### src/rtl/mux_pipe_reg_if.sv
// Handshake bundle for mux_pipe_reg: upstream offer (data, select, valid,
// flush) and downstream delivery (data, error flag, valid/ready).
interface mux_pipe_reg_if #(
  parameter int unsigned WIDTH  = 32,
  parameter int unsigned NUM_IN = 4,
  parameter int unsigned SEL_W  = 2
);
  logic [NUM_IN*WIDTH-1:0] in_data;
  logic [SEL_W-1:0]        sel;
  logic                    in_valid;
  logic                    in_ready;
  logic                    flush;
  logic [WIDTH-1:0]        out_data;
  logic                    out_err;
  logic                    out_valid;
  logic                    out_ready;

  // Side that drives the mux (upstream producer and downstream consumer).
  modport master (
    output in_data, sel, in_valid, flush, out_ready,
    input  in_ready, out_data, out_err, out_valid
  );

  // The mux stage itself.
  modport slave (
    input  in_data, sel, in_valid, flush, out_ready,
    output in_ready, out_data, out_err, out_valid
  );
endinterface

### src/rtl/mux_pipe_reg.sv
// N-to-1 registered pipeline mux with valid/ready handshake and a one-entry
// skid buffer. Illegal selects are delivered as zero data with out_err set.
module mux_pipe_reg #(
  parameter int unsigned WIDTH  = 32,
  parameter int unsigned NUM_IN = 4,
  parameter int unsigned SEL_W  = 2
) (
  input logic           Clk,
  input logic           Rst,
  mux_pipe_reg_if.slave bus
);

  if (NUM_IN < 2 || NUM_IN > 16 || (1 << SEL_W) < NUM_IN) begin : g_bad_params
    $error("mux_pipe_reg: NUM_IN must be 2..16 and 2**SEL_W >= NUM_IN");
  end

  typedef enum logic [1:0] {
    EMPTY,
    ONE,
    TWO
  } state_t;

  state_t           state;
  state_t           state_nxt;

  logic             accept;
  logic             pop;
  logic             load_out;
  logic             out_from_skid;
  logic             load_skid;

  logic [WIDTH-1:0] cap_data;
  logic             cap_err;

  logic [WIDTH-1:0] out_q;
  logic             out_err_q;
  logic [WIDTH-1:0] skid_q;
  logic             skid_err_q;

  // in_ready depends on state only, so no combinational path from out_ready.
  assign bus.in_ready  = (state != TWO);
  assign bus.out_valid = (state != EMPTY);
  assign bus.out_data  = out_q;
  assign bus.out_err   = out_err_q;

  // A flush cycle never transfers, even if in_ready reads 1.
  assign accept = bus.in_valid && (state != TWO) && !bus.flush;
  assign pop    = (state != EMPTY) && bus.out_ready;

  // Select the addressed channel; any select without a channel yields zero + err.
  always_comb begin
    cap_data = '0;
    cap_err  = 1'b1;
    for (int unsigned k = 0; k < NUM_IN; k++) begin
      if (bus.sel == SEL_W'(k)) begin
        cap_data = bus.in_data[k*WIDTH +: WIDTH];
        cap_err  = 1'b0;
      end
    end
  end

  // Occupancy next-state and register load controls; flush overrides everything.
  always_comb begin
    state_nxt     = state;
    load_out      = 1'b0;
    out_from_skid = 1'b0;
    load_skid     = 1'b0;
    if (bus.flush) begin
      state_nxt = EMPTY;
    end else begin
      unique case (state)
        EMPTY: begin
          if (accept) begin
            state_nxt = ONE;
            load_out  = 1'b1;
          end
        end
        ONE: begin
          if (accept && pop) begin
            load_out = 1'b1;
          end else if (accept) begin
            state_nxt = TWO;
            load_skid = 1'b1;
          end else if (pop) begin
            state_nxt = EMPTY;
          end
        end
        TWO: begin
          if (pop) begin
            state_nxt     = ONE;
            load_out      = 1'b1;
            out_from_skid = 1'b1;
          end
        end
        default: state_nxt = EMPTY;
      endcase
    end
  end

  // State register.
  always_ff @(posedge Clk or posedge Rst) begin
    if (Rst) begin
      state <= EMPTY;
    end else begin
      state <= state_nxt;
    end
  end

  // Output register: loads either the freshly captured word or the skid entry.
  always_ff @(posedge Clk or posedge Rst) begin
    if (Rst) begin
      out_q     <= '0;
      out_err_q <= 1'b0;
    end else if (load_out) begin
      out_q     <= out_from_skid ? skid_q     : cap_data;
      out_err_q <= out_from_skid ? skid_err_q : cap_err;
    end
  end

  // Skid register: holds the second entry while the output register is stalled.
  always_ff @(posedge Clk or posedge Rst) begin
    if (Rst) begin
      skid_q     <= '0;
      skid_err_q <= 1'b0;
    end else if (load_skid) begin
      skid_q     <= cap_data;
      skid_err_q <= cap_err;
    end
  end

endmodule
### src/flat_wrapper.sv
// flat-port wrapper written by rule: the top's interface ports become plain ports
module mux_pipe_reg_flat 
#(
  parameter int unsigned WIDTH  = 32,
  parameter int unsigned NUM_IN = 4,
  parameter int unsigned SEL_W  = 2
)
  (Clk, Rst, bus_in_data, bus_sel, bus_in_valid, bus_flush, bus_out_ready, bus_in_ready, bus_out_data, bus_out_err, bus_out_valid);
  mux_pipe_reg_if #(.WIDTH(WIDTH), .NUM_IN(NUM_IN), .SEL_W(SEL_W)) bus_i ();
  input logic Clk;
  input logic Rst;
  input wire logic [$bits(bus_i.in_data)-1:0] bus_in_data;
  input wire logic [$bits(bus_i.sel)-1:0] bus_sel;
  input wire logic [$bits(bus_i.in_valid)-1:0] bus_in_valid;
  input wire logic [$bits(bus_i.flush)-1:0] bus_flush;
  input wire logic [$bits(bus_i.out_ready)-1:0] bus_out_ready;
  output wire logic [$bits(bus_i.in_ready)-1:0] bus_in_ready;
  output wire logic [$bits(bus_i.out_data)-1:0] bus_out_data;
  output wire logic [$bits(bus_i.out_err)-1:0] bus_out_err;
  output wire logic [$bits(bus_i.out_valid)-1:0] bus_out_valid;
  assign bus_i.in_data = bus_in_data;
  assign bus_i.sel = bus_sel;
  assign bus_i.in_valid = bus_in_valid;
  assign bus_i.flush = bus_flush;
  assign bus_i.out_ready = bus_out_ready;
  assign bus_in_ready = bus_i.in_ready;
  assign bus_out_data = bus_i.out_data;
  assign bus_out_err = bus_i.out_err;
  assign bus_out_valid = bus_i.out_valid;
  mux_pipe_reg #(.WIDTH(WIDTH), .NUM_IN(NUM_IN), .SEL_W(SEL_W)) u_core (.Clk(Clk), .Rst(Rst), .bus(bus_i));
endmodule
### config.mk
export PLATFORM = ihp-sg13g2
export DESIGN_NAME = mux_pipe_reg_flat
export DESIGN_NICKNAME = d
export VERILOG_FILES = /design/src/rtl/mux_pipe_reg_if.sv /design/src/rtl/mux_pipe_reg.sv /design/src/flat_wrapper.sv
export SDC_FILE = /design/constraint.sdc
export NUM_CORES = 1
export LEC_CHECK = 0
export BUFFER_PORTS_ARGS = -buffer_cell sg13g2_buf_2
export CAP_MARGIN = 15
export CORE_MARGIN = 22
export CORE_UTILIZATION = 40
export DETAILED_ROUTE_END_ITERATION = 10
export PLACE_DENSITY = 0.68
export SYNTH_ARGS = -nofsm -noshare
export SYNTH_HDL_FRONTEND = slang
export SYNTH_SLANG_ARGS = --single-unit
### constraint.sdc
create_clock -name Clk -period 1.7 [get_ports Clk]
set_input_delay 0.255 -clock Clk [delete_from_list [all_inputs] [get_ports Clk]]
set_output_delay 0.255 -clock Clk [all_outputs]
set_load 0.01 [all_outputs]
==> results.rst, run 1 <==
.. list-table::
   :header-rows: 1

   * - Metric
     - Value
   * - Peak supply drop
     - 0.0149 V
   * - Sequential-to-total area share from yosys stat
     - 0.473
   * - Final Wtd Congestion
     - 0.613
   * - Sum of net half-perimeters after detailed placement
     - approximately 14 mm
   * - Total setup violations reported at the end of the flow
     - 0
   * - First-pass iteration count of the detailed router
     - 4
   * - Status
     - finished, violations left
   * - Total vias in the final route
     - 3075
   * - Worst path slowest cell
     - dfrbpq_1
   * - Pins over their fanout limit
     - 1
   * - Antenna violations before repair
     - 0
   * - Crit path arrival time
     - 1.44 ns
   * - Die Ht
     - 176 microns
   * - Clock-pin slew reported for the worst setup and hold paths after clock tree synthesis
     - 0.03 ns
   * - CTS sink cnt
     - 67
   * - Yosys synthesis warning count
     - 1
   * - Top flip-flop cell by instance count after synthesis
     - dfrbpq_1
   * - Post-CTS Setup Inserts
     - 0
   * - Register bit total from synthesis
     - 67
   * - Total negative setup slack
     - 0 ns
   * - Sort of element at the start of the critical path
     - flop
   * - Clock Path Buffers
     - 2
   * - TritonCTS clock tree
     - done
   * - Setup slack at placement
     - 0.337 ns
   * - Global-route total usage across every layer
     - 0.0728
   * - Starting utilization of the core area
     - 0.410
   * - Layout overhead on the synthesized area
     - 28.0%
   * - Upper clock frequency limit
     - 0.801 GHz
   * - Area occupied by multi-input gates
     - 0.00298 sq mm
   * - Ant diodes
     - 0
   * - Min-delay src
     - bus_flush
   * - Number of core rows
     - 34
   * - Synthesized area per cell
     - around 23 sq um
   * - Remaining number of nets flagged by the antenna check after routing
     - 0
   * - DR WL Metal4
     - 123 microns
   * - Start of the worst register-to-register path
     - u_core.state[1]$_DFFE_PP0P_
   * - RSZ-0062 raised after global routing
     - no
   * - I/O pins
     - 170
   * - Area share of and/or/nand/nor cells after synthesis
     - 0.0544
   * - FILL cells
     - 935
   * - Violations in the final reports
     - fanout limit
   * - Cell accounting for the most synthesized area
     - dfrbpq_1
   * - Leakage power
     - roughly 560 nW
   * - Final Slew Violations
     - 0
   * - Final count of hold timing violations
     - 0
   * - Residual DRC count
     - 0
   * - Data required time at the worst endpoint
     - 1.90 ns
   * - Largest stage delay on the critical path
     - approximately 0.24 ns
   * - Core outline area
     - approximately 0.017 sq mm
   * - Wire length of the first global-routing pass
     - 24.6 mm
   * - Routed via count divided by cell count
     - around 5.8
   * - Time the worst path needs with I/O delays and setup
     - 1.25 ns
   * - Complex-gate fraction of the synthesized area
     - 0.113
   * - Sequential cell area in the final layout
     - 0.00328 sq mm
   * - Main combinational cell family by area after synthesis
     - multiplexers
   * - Width of the die
     - 176 microns
   * - Xor/xnor share of the synthesized area
     - 0
   * - Post-synth net total
     - 441
   * - Slew at the pin with the worst max-slew slack
     - 0.299 ns
   * - Main area contributors after synthesis
     - dfrbpq_1 (47%), mux4_1 (18%), mux2_1 (8.6%), a22oi_1 (5.2%), a21oi_2 (4.2%)
   * - Final Cycle Share
     - 0.734
   * - Fraction of synthesized area in multiplexers
     - 0.262
   * - Clock tree skew after final layout
     - 0.00319 ns
   * - Root Buffer Master
     - buf_4
   * - Fraction of synthesized cell area taken by the top area cell type
     - 0.473
   * - PortBufs
     - 169
   * - Number of stages on the worst hold path
     - 2
   * - Most instantiated library cell after synthesis
     - dfrbpq_1
   * - Type of element capturing the critical path
     - flop
   * - Minimum setup slack among reg-to-reg paths
     - 0.45 ns
   * - Avg WL per Cell
     - 30.9 microns
   * - Maximum fanout along the worst path
     - 8
   * - Hold Path Class
     - input pin to flop
   * - Logic depth of the worst register-to-register path
     - 6
   * - Kind of critical path
     - flop to flop
   * - Pin count of the biggest net entering global routing
     - 17
   * - Finished Core Util
     - 0.525
   * - Well-Tap Cells
     - 0
   * - Number of CTS-inserted buffers
     - 17
   * - Destination of the worst register-to-register timing path
     - u_core.bus.out_data[14]$_DFFE_PP0P_
   * - Hold endpoint
     - u_core.state[0]$_DFFE_PP0P_
   * - Total Nets Final
     - 657
   * - Wirelength, routed
     - 16.5 mm
   * - Crit path setup slack, layout
     - 0.452 ns
   * - Critical path cell sequence
     - mux2_1 -> a22oi_1 -> buf_1 -> buf_1 -> a21oi_2 -> a22oi_1
   * - Vias in the first global route
     - 3430
   * - Die area
     - 0.0309 sq mm
   * - Cell count after synthesis
     - approximately 300
   * - CTS-repair resized insts
     - 0
   * - Metal3 layer wire length in the routed design
     - 7.74 mm
   * - Post-CTS Hold Fix Bufs
     - 0
   * - Number of different library cells in the post-synthesis netlist
     - 22
   * - Max-cap violations
     - 0
   * - Worst-Skew Late Latency
     - approximately 0.33 ns
   * - Total power density per cell area
     - 532 mW/mm^2
   * - Relative slew margins
     - 0.881
   * - Netlist area before placement
     - 0.00694 sq mm
   * - Overall power consumption
     - 4.72 mW
   * - CTS H-tree lvls
     - 4
   * - Leftover overflow at the end of global routing
     - 0
   * - Metal2 Routed Length
     - 8.58 mm
   * - Layout cell share with drive strength beyond 1
     - 0.413
   * - Synth cell count leaders
     - dfrbpq_1 (67), inv_1 (34), a22oi_1 (33), mux2_1 (33), nand2_1 (33)
   * - DR iter-0 viols
     - 95
## critical path: cells and delay by family, from the launching register on
kind | cells | cell delay [ns]
mux | 1 | 0.20
compound gates | 3 | 0.24
flops | 1 | 0.24
buf+inv | 2 | 0.44
## cell type report
type | instances | area share
Clock buffer | 17 | 0.0441
Clock inverter | 13 | 0.00797
Inverter | 34 | 0.0208
Multi-Input combinational cell | 180 | 0.336
Sequential cell | 67 | 0.370
Timing Repair Buffer | 222 | 0.222
## worst max-delay path by stage
stage                                      from                                  end  depth (start not counted)
global placement                   bus_in_valid        u_core.skid_q[16]$_DFFE_PP0P_                          7
finish              u_core.state[1]$_DFFE_PP0P_  u_core.bus.out_data[14]$_DFFE_PP0P_                          6
CTS                 u_core.state[1]$_DFFE_PP0P_  u_core.bus.out_data[14]$_DFFE_PP0P_                          6
detailed placement                 bus_in_valid        u_core.skid_q[16]$_DFFE_PP0P_                          7
global route        u_core.state[1]$_DFFE_PP0P_  u_core.bus.out_data[14]$_DFFE_PP0P_                          6
floorplan                                   Rst   u_core.bus.out_data[0]$_DFFE_PP0P_                          1
## registers in the layout (all words and copies together) (netlist names)
name and flops:
u_core.bus.out_err 1, u_core.skid_q 32, u_core.state 2, u_core.bus.out_data 32
## where the power goes
part           total [mW]  internal [mW]  switching [mW]
combinational       0.777          0.447           0.330
sequential           2.77           2.63           0.143
clock                1.18          0.731           0.445
## routing by layer
layer / up-vias / track usage / part of all wire
Metal1: 1645 / - / -
Metal2: 1394 / 0.173 / 0.52
Metal4: 4 / 0 / 0.0075
Metal3: 32 / 0.124 / 0.47
Metal5: - / 0 / 0.0010
## stage by stage
step | instances | hold slack [ns] | area (sq um)
5_1_grt | 533 | 0.0550 | 8880
4_1_cts | 533 | 0.0670 | 8880
3_3_place_gp | 503 | 0.268 | 8420
6_report | 533 | 0.0780 | 8880
3_5_place_dp | 503 | 0.272 | 8420
2_1_floorplan | 306 | 0.281 | 6940
## kinds of logic (layout without fill, tap and decap cells)
logic type      after synthesis  count (layout)
compound gates               68              68
buf+inv                      59             286
simple gates                 47              47
mux                          65              65
flops                        67              67
## cells in the final DEF, fill, tap and decap left out
| master | Yosys | final |
|---|---|---|
| mux2_1 | 33 | 33 |
| buf_8 | 12 | 18 |
| dfrbpq_1 | 67 | 67 |
| nand2_1 | 33 | 33 |
| buf_1 | 3 | 44 |
| and2_1 | 3 | 3 |
| a21oi_1 | 14 | 14 |
| mux4_1 | 32 | 32 |
| o21ai_1 | 1 | 1 |
| inv_1 | 34 | 47 |
| nand2_2 | 1 | 1 |
| a21oi_2 | 20 | 20 |
| nand2b_1 | 1 | 1 |
| nor2b_1 | 1 | 1 |
| nor2_1 | 2 | 2 |
| a22oi_1 | 33 | 33 |
| buf_2 | 4 | 175 |
| nor2b_2 | 3 | 3 |
| buf_4 | 4 | 2 |
| nor2_2 | 1 | 1 |
| or2_1 | 2 | 2 |
(Power assumes the default switching activity.)
==> run 2: changes to the inputs <==
--- a/config.mk
+++ b/config.mk
@@ -5,12 +5,13 @@
 export SDC_FILE = /design/constraint.sdc
 export NUM_CORES = 1
 export LEC_CHECK = 0
+export ABC_AREA = 1
 export BUFFER_PORTS_ARGS = -buffer_cell sg13g2_buf_2
 export CAP_MARGIN = 15
 export CORE_MARGIN = 22
 export CORE_UTILIZATION = 40
 export DETAILED_ROUTE_END_ITERATION = 10
-export PLACE_DENSITY = 0.68
+export PLACE_DENSITY = 0.62
 export SYNTH_ARGS = -nofsm -noshare
 export SYNTH_HDL_FRONTEND = slang
 export SYNTH_SLANG_ARGS = --single-unit
==> constraint.sdc (replaced) <==
create_clock -name Clk -period 1.25 [get_ports Clk]
set_input_delay 0.1875 -clock Clk [delete_from_list [all_inputs] [get_ports Clk]]
set_output_delay 0.1875 -clock Clk [all_outputs]
set_load 0.01 [all_outputs]
==> results.rst, run 2 <==
.. list-table::
   :header-rows: 1

   * - Metric
     - Value
   * - Die area
     - 0.0374 sq mm
   * - Type of element capturing the critical path
     - flop
   * - Minimum setup slack among reg-to-reg paths
     - 0.13 ns
   * - Main area contributors after synthesis
     - dfrbpq_1 (37%), nand2_2 (14%), nand2_1 (12%), nand3_1 (9.9%), buf_8 (5.6%)
   * - DR WL Metal4
     - 431 microns
   * - Status
     - finished, violations left
   * - Synthesized area per cell
     - 14.3 sq um
   * - Pins over their fanout limit
     - 1
   * - DR iter-0 viols
     - 184
   * - Fraction of synthesized cell area taken by the top area cell type
     - 0.368
   * - Finished Core Util
     - 0.508
   * - Number of stages on the worst hold path
     - 3
   * - Metal3 layer wire length in the routed design
     - 9.39 mm
   * - Relative slew margins
     - 0.916
   * - Sequential cell area in the final layout
     - 0.00328 sq mm
   * - Sort of element at the start of the critical path
     - flop
   * - Cell count after synthesis
     - 622
   * - Sum of net half-perimeters after detailed placement
     - 18.6 mm
   * - Data required time at the worst endpoint
     - 1.43 ns
   * - Total setup violations reported at the end of the flow
     - 0
   * - Top flip-flop cell by instance count after synthesis
     - dfrbpq_1
   * - Count of placed standard cells including taps
     - 834
   * - Remaining number of nets flagged by the antenna check after routing
     - 0
   * - Global-route total usage across every layer
     - 0.0811
   * - Starting utilization of the core area
     - 0.407
   * - Violations in the final reports
     - fanout limit
   * - Fin cells
     - 869
   * - Destination of the worst register-to-register timing path
     - u_core.bus.out_data[4]$_DFFE_PP0P_
   * - Vias in the first global route
     - 4841
   * - Wire length of the first global-routing pass
     - 33.9 mm
   * - Final count of hold timing violations
     - 0
   * - Avg WL per Cell
     - 25.9 microns
   * - Total negative setup slack
     - 0 ns
   * - Kind of critical path
     - flop to flop
   * - Hold endpoint
     - u_core.state[1]$_DFFE_PP0P_
   * - Width of the die
     - around 190 microns
   * - I/O pins
     - 170
   * - Crit path arrival time
     - 1.30 ns
   * - Final Cycle Share
     - 0.894
   * - CTS H-tree lvls
     - 4
   * - Register bit total from synthesis
     - 67
   * - Leakage power
     - 750 nW
   * - Sequential-to-total area share from yosys stat
     - 0.368
   * - Area occupied by multi-input gates
     - 0.00460 sq mm
   * - Total vias in the final route
     - 4703
   * - Max-cap violations
     - 0
   * - TritonCTS clock tree
     - done
   * - Wirelength, routed
     - 22.5 mm
   * - Upper clock frequency limit
     - approximately 0.90 GHz
   * - Logic depth of the worst register-to-register path
     - 9
   * - Clock-pin slew reported for the worst setup and hold paths after clock tree synthesis
     - 0.03 ns
   * - Residual DRC count
     - 0
   * - Peak supply drop
     - ~0.047 V
   * - Clock tree skew after final layout
     - 0.0192 ns
   * - Layout overhead on the synthesized area
     - 25.0%
   * - Synth cell count leaders
     - nand2_1 (145), nand2_2 (117), nand3_1 (97), dfrbpq_1 (67), nor2_2 (34)
   * - Leftover overflow at the end of global routing
     - 0
   * - Pin count of the biggest net entering global routing
     - 17
   * - Worst-Skew Late Latency
     - 0.30 ns
   * - Number of CTS-inserted buffers
     - 17
   * - Slew at the pin with the worst max-slew slack
     - around 0.21 ns
   * - Most frequent standard cell in the layout excluding fill and tap cells
     - buf_2
   * - First-pass iteration count of the detailed router
     - 4
   * - Final Hold Slack
     - 0.109 ns
   * - Ant diodes
     - 0
   * - RSZ-0062 raised after global routing
     - no
   * - Metal2 Routed Length
     - 12.6 mm
   * - Well-Tap Cells
     - 0
   * - Hold Path Class
     - input pin to flop
   * - Relative contribution of sequential cells to total power
     - 0.481
   * - Psw
     - 1.65 mW
   * - Core outline area
     - 0.0219 sq mm
   * - Start of the worst register-to-register path
     - u_core.state[0]$_DFFE_PP0P_
   * - FILL cells
     - 1322
   * - CTS sink cnt
     - 67
   * - Routed via count divided by cell count
     - roughly 5.4
   * - Post-synth net total
     - 757
   * - Number of different library cells in the post-synthesis netlist
     - 23
   * - Most used cells in the layout excluding fill and tap cells
     - buf_2 (191), nand2_1 (145), nand2_2 (117), nand3_1 (97), dfrbpq_1 (66)
   * - PortBufs
     - 169
   * - Total power density per cell area
     - 705 mW/mm^2
   * - Layout cell share with drive strength beyond 1
     - 0.455
   * - Final Wtd Congestion
     - 0.593
   * - Min-delay src
     - bus_out_ready
   * - Time the worst path needs with I/O delays and setup
     - 1.12 ns
   * - P_int
     - 6.21 mW
   * - Share of power burned in the clock network
     - 0.349
   * - Most instantiated library cell after synthesis
     - nand2_1
   * - Maximum fanout along the worst path
     - 8
   * - Power share of the combinational group
     - 0.170
   * - Die Ht
     - a little under 200 microns
   * - Final Slew Violations
     - 0
   * - Switching power share of the total
     - 0.210
   * - Cell accounting for the most synthesized area
     - dfrbpq_1
   * - Root Buffer Master
     - buf_8
   * - Antenna violations before repair
     - 0
   * - Number of core rows
     - 39
   * - Total Nets Final
     - between 900 and 1k
   * - Clock Path Buffers
     - 2
   * - Netlist area before placement
     - 0.00892 sq mm
   * - Yosys synthesis warning count
     - 1
-- run 2: cell count changes after synthesis, moves of 14 or more --
cell	delta
inv_1	-31
nand2_2	+116
mux4_1	-32
nor2b_1	+14
nand2_1	+112
mux2_1	-33
nand3_1	+97
a21oi_2	-19
a22oi_1	-33
o21ai_1	+31
nor2b_2	+14
nor2_2	+33
nand2b_1	+32
-- run 2: logic make-up after synthesis --
kind of cell    count (synthesis)  share of synthesized area
simple gates                  464                      0.480
flops                          67                      0.368
buf+inv                        57                      0.117
compound gates                 34                     0.0352
-- run 2: routing by layer --
layer | vias up | track usage | part of all wire
Metal4 | 0 | 0 | 0.019
Metal5 | - | 0 | 0
Metal3 | 82 | 0.121 | 0.42
Metal2 | 2111 | 0.215 | 0.56
Metal1 | 2510 | - | -
-- run 2: cell type report --
type / instances / share of cell area
sequential: 67 / 0.295
clock buffer: 17 / 0.0672
inverter: 10 / 0.00683
multi-input combinational: 498 / 0.412
clock inverter: 13 / 0.00635
timing repair buffer: 264 / 0.213
-- run 2: repair_timing --
| action | 4_1_cts | 5_1_grt |
|---|---|---|
| hold buffers | 0 | 0 |
| setup endpoints to repair | 0 | 23 |
| setup buffers | 0 | 5 |
| gates resized for setup | 0 | 2 |
-- run 2: worst max-delay path by stage --
stage          slack [ns]                         from                                  end  depth (start not counted)
5_1_grt              0.02  u_core.state[0]$_DFFE_PP0P_  u_core.bus.out_data[19]$_DFFE_PP0P_                          9
3_5_place_dp         0.10                   bus_sel[1]  u_core.bus.out_data[13]$_DFFE_PP0P_                         10
6_report             0.13  u_core.state[0]$_DFFE_PP0P_   u_core.bus.out_data[4]$_DFFE_PP0P_                          9
3_3_place_gp         0.10                   bus_sel[1]  u_core.bus.out_data[11]$_DFFE_PP0P_                         10
4_1_cts              0.07  u_core.state[1]$_DFFE_PP0P_        u_core.skid_q[25]$_DFFE_PP0P_                          7
2_1_floorplan        0.27                          Rst   u_core.bus.out_data[0]$_DFFE_PP0P_                          1
-- run 2: power by group through the flow --
stage	Sequential, mW	Combinational (mW)	Clock, mW
finish	3.78	1.34	2.74
global route	3.83	1.48	2.88
CTS	3.79	1.35	2.79
detailed placement	3.81	1.35	0
global placement	3.80	1.31	0
floorplan	3.80	0.813	0
-- run 2: critical path, cell delays in order (launching register included) --
cell and delay [ns]:
dfrbpq_1 0.20, inv_2 0.06, nand2_2 0.08, nor2_2 0.14, buf_8 0.12, inv_4 0.05
buf_1 0.17, nand2_1 0.09, nand2_2 0.06, nand2_2 0.03
-- run 2: metrics by stage --
step                power [mW]  setup WS [ns]  cell area, sq um
global route              8.19         0.0218             11100
detailed placement        5.15          0.100             10300
floorplan                 4.62          0.274              8920
finish                    7.86          0.133             11100
global placement          5.11          0.104             10300
CTS                       7.93         0.0672             11100
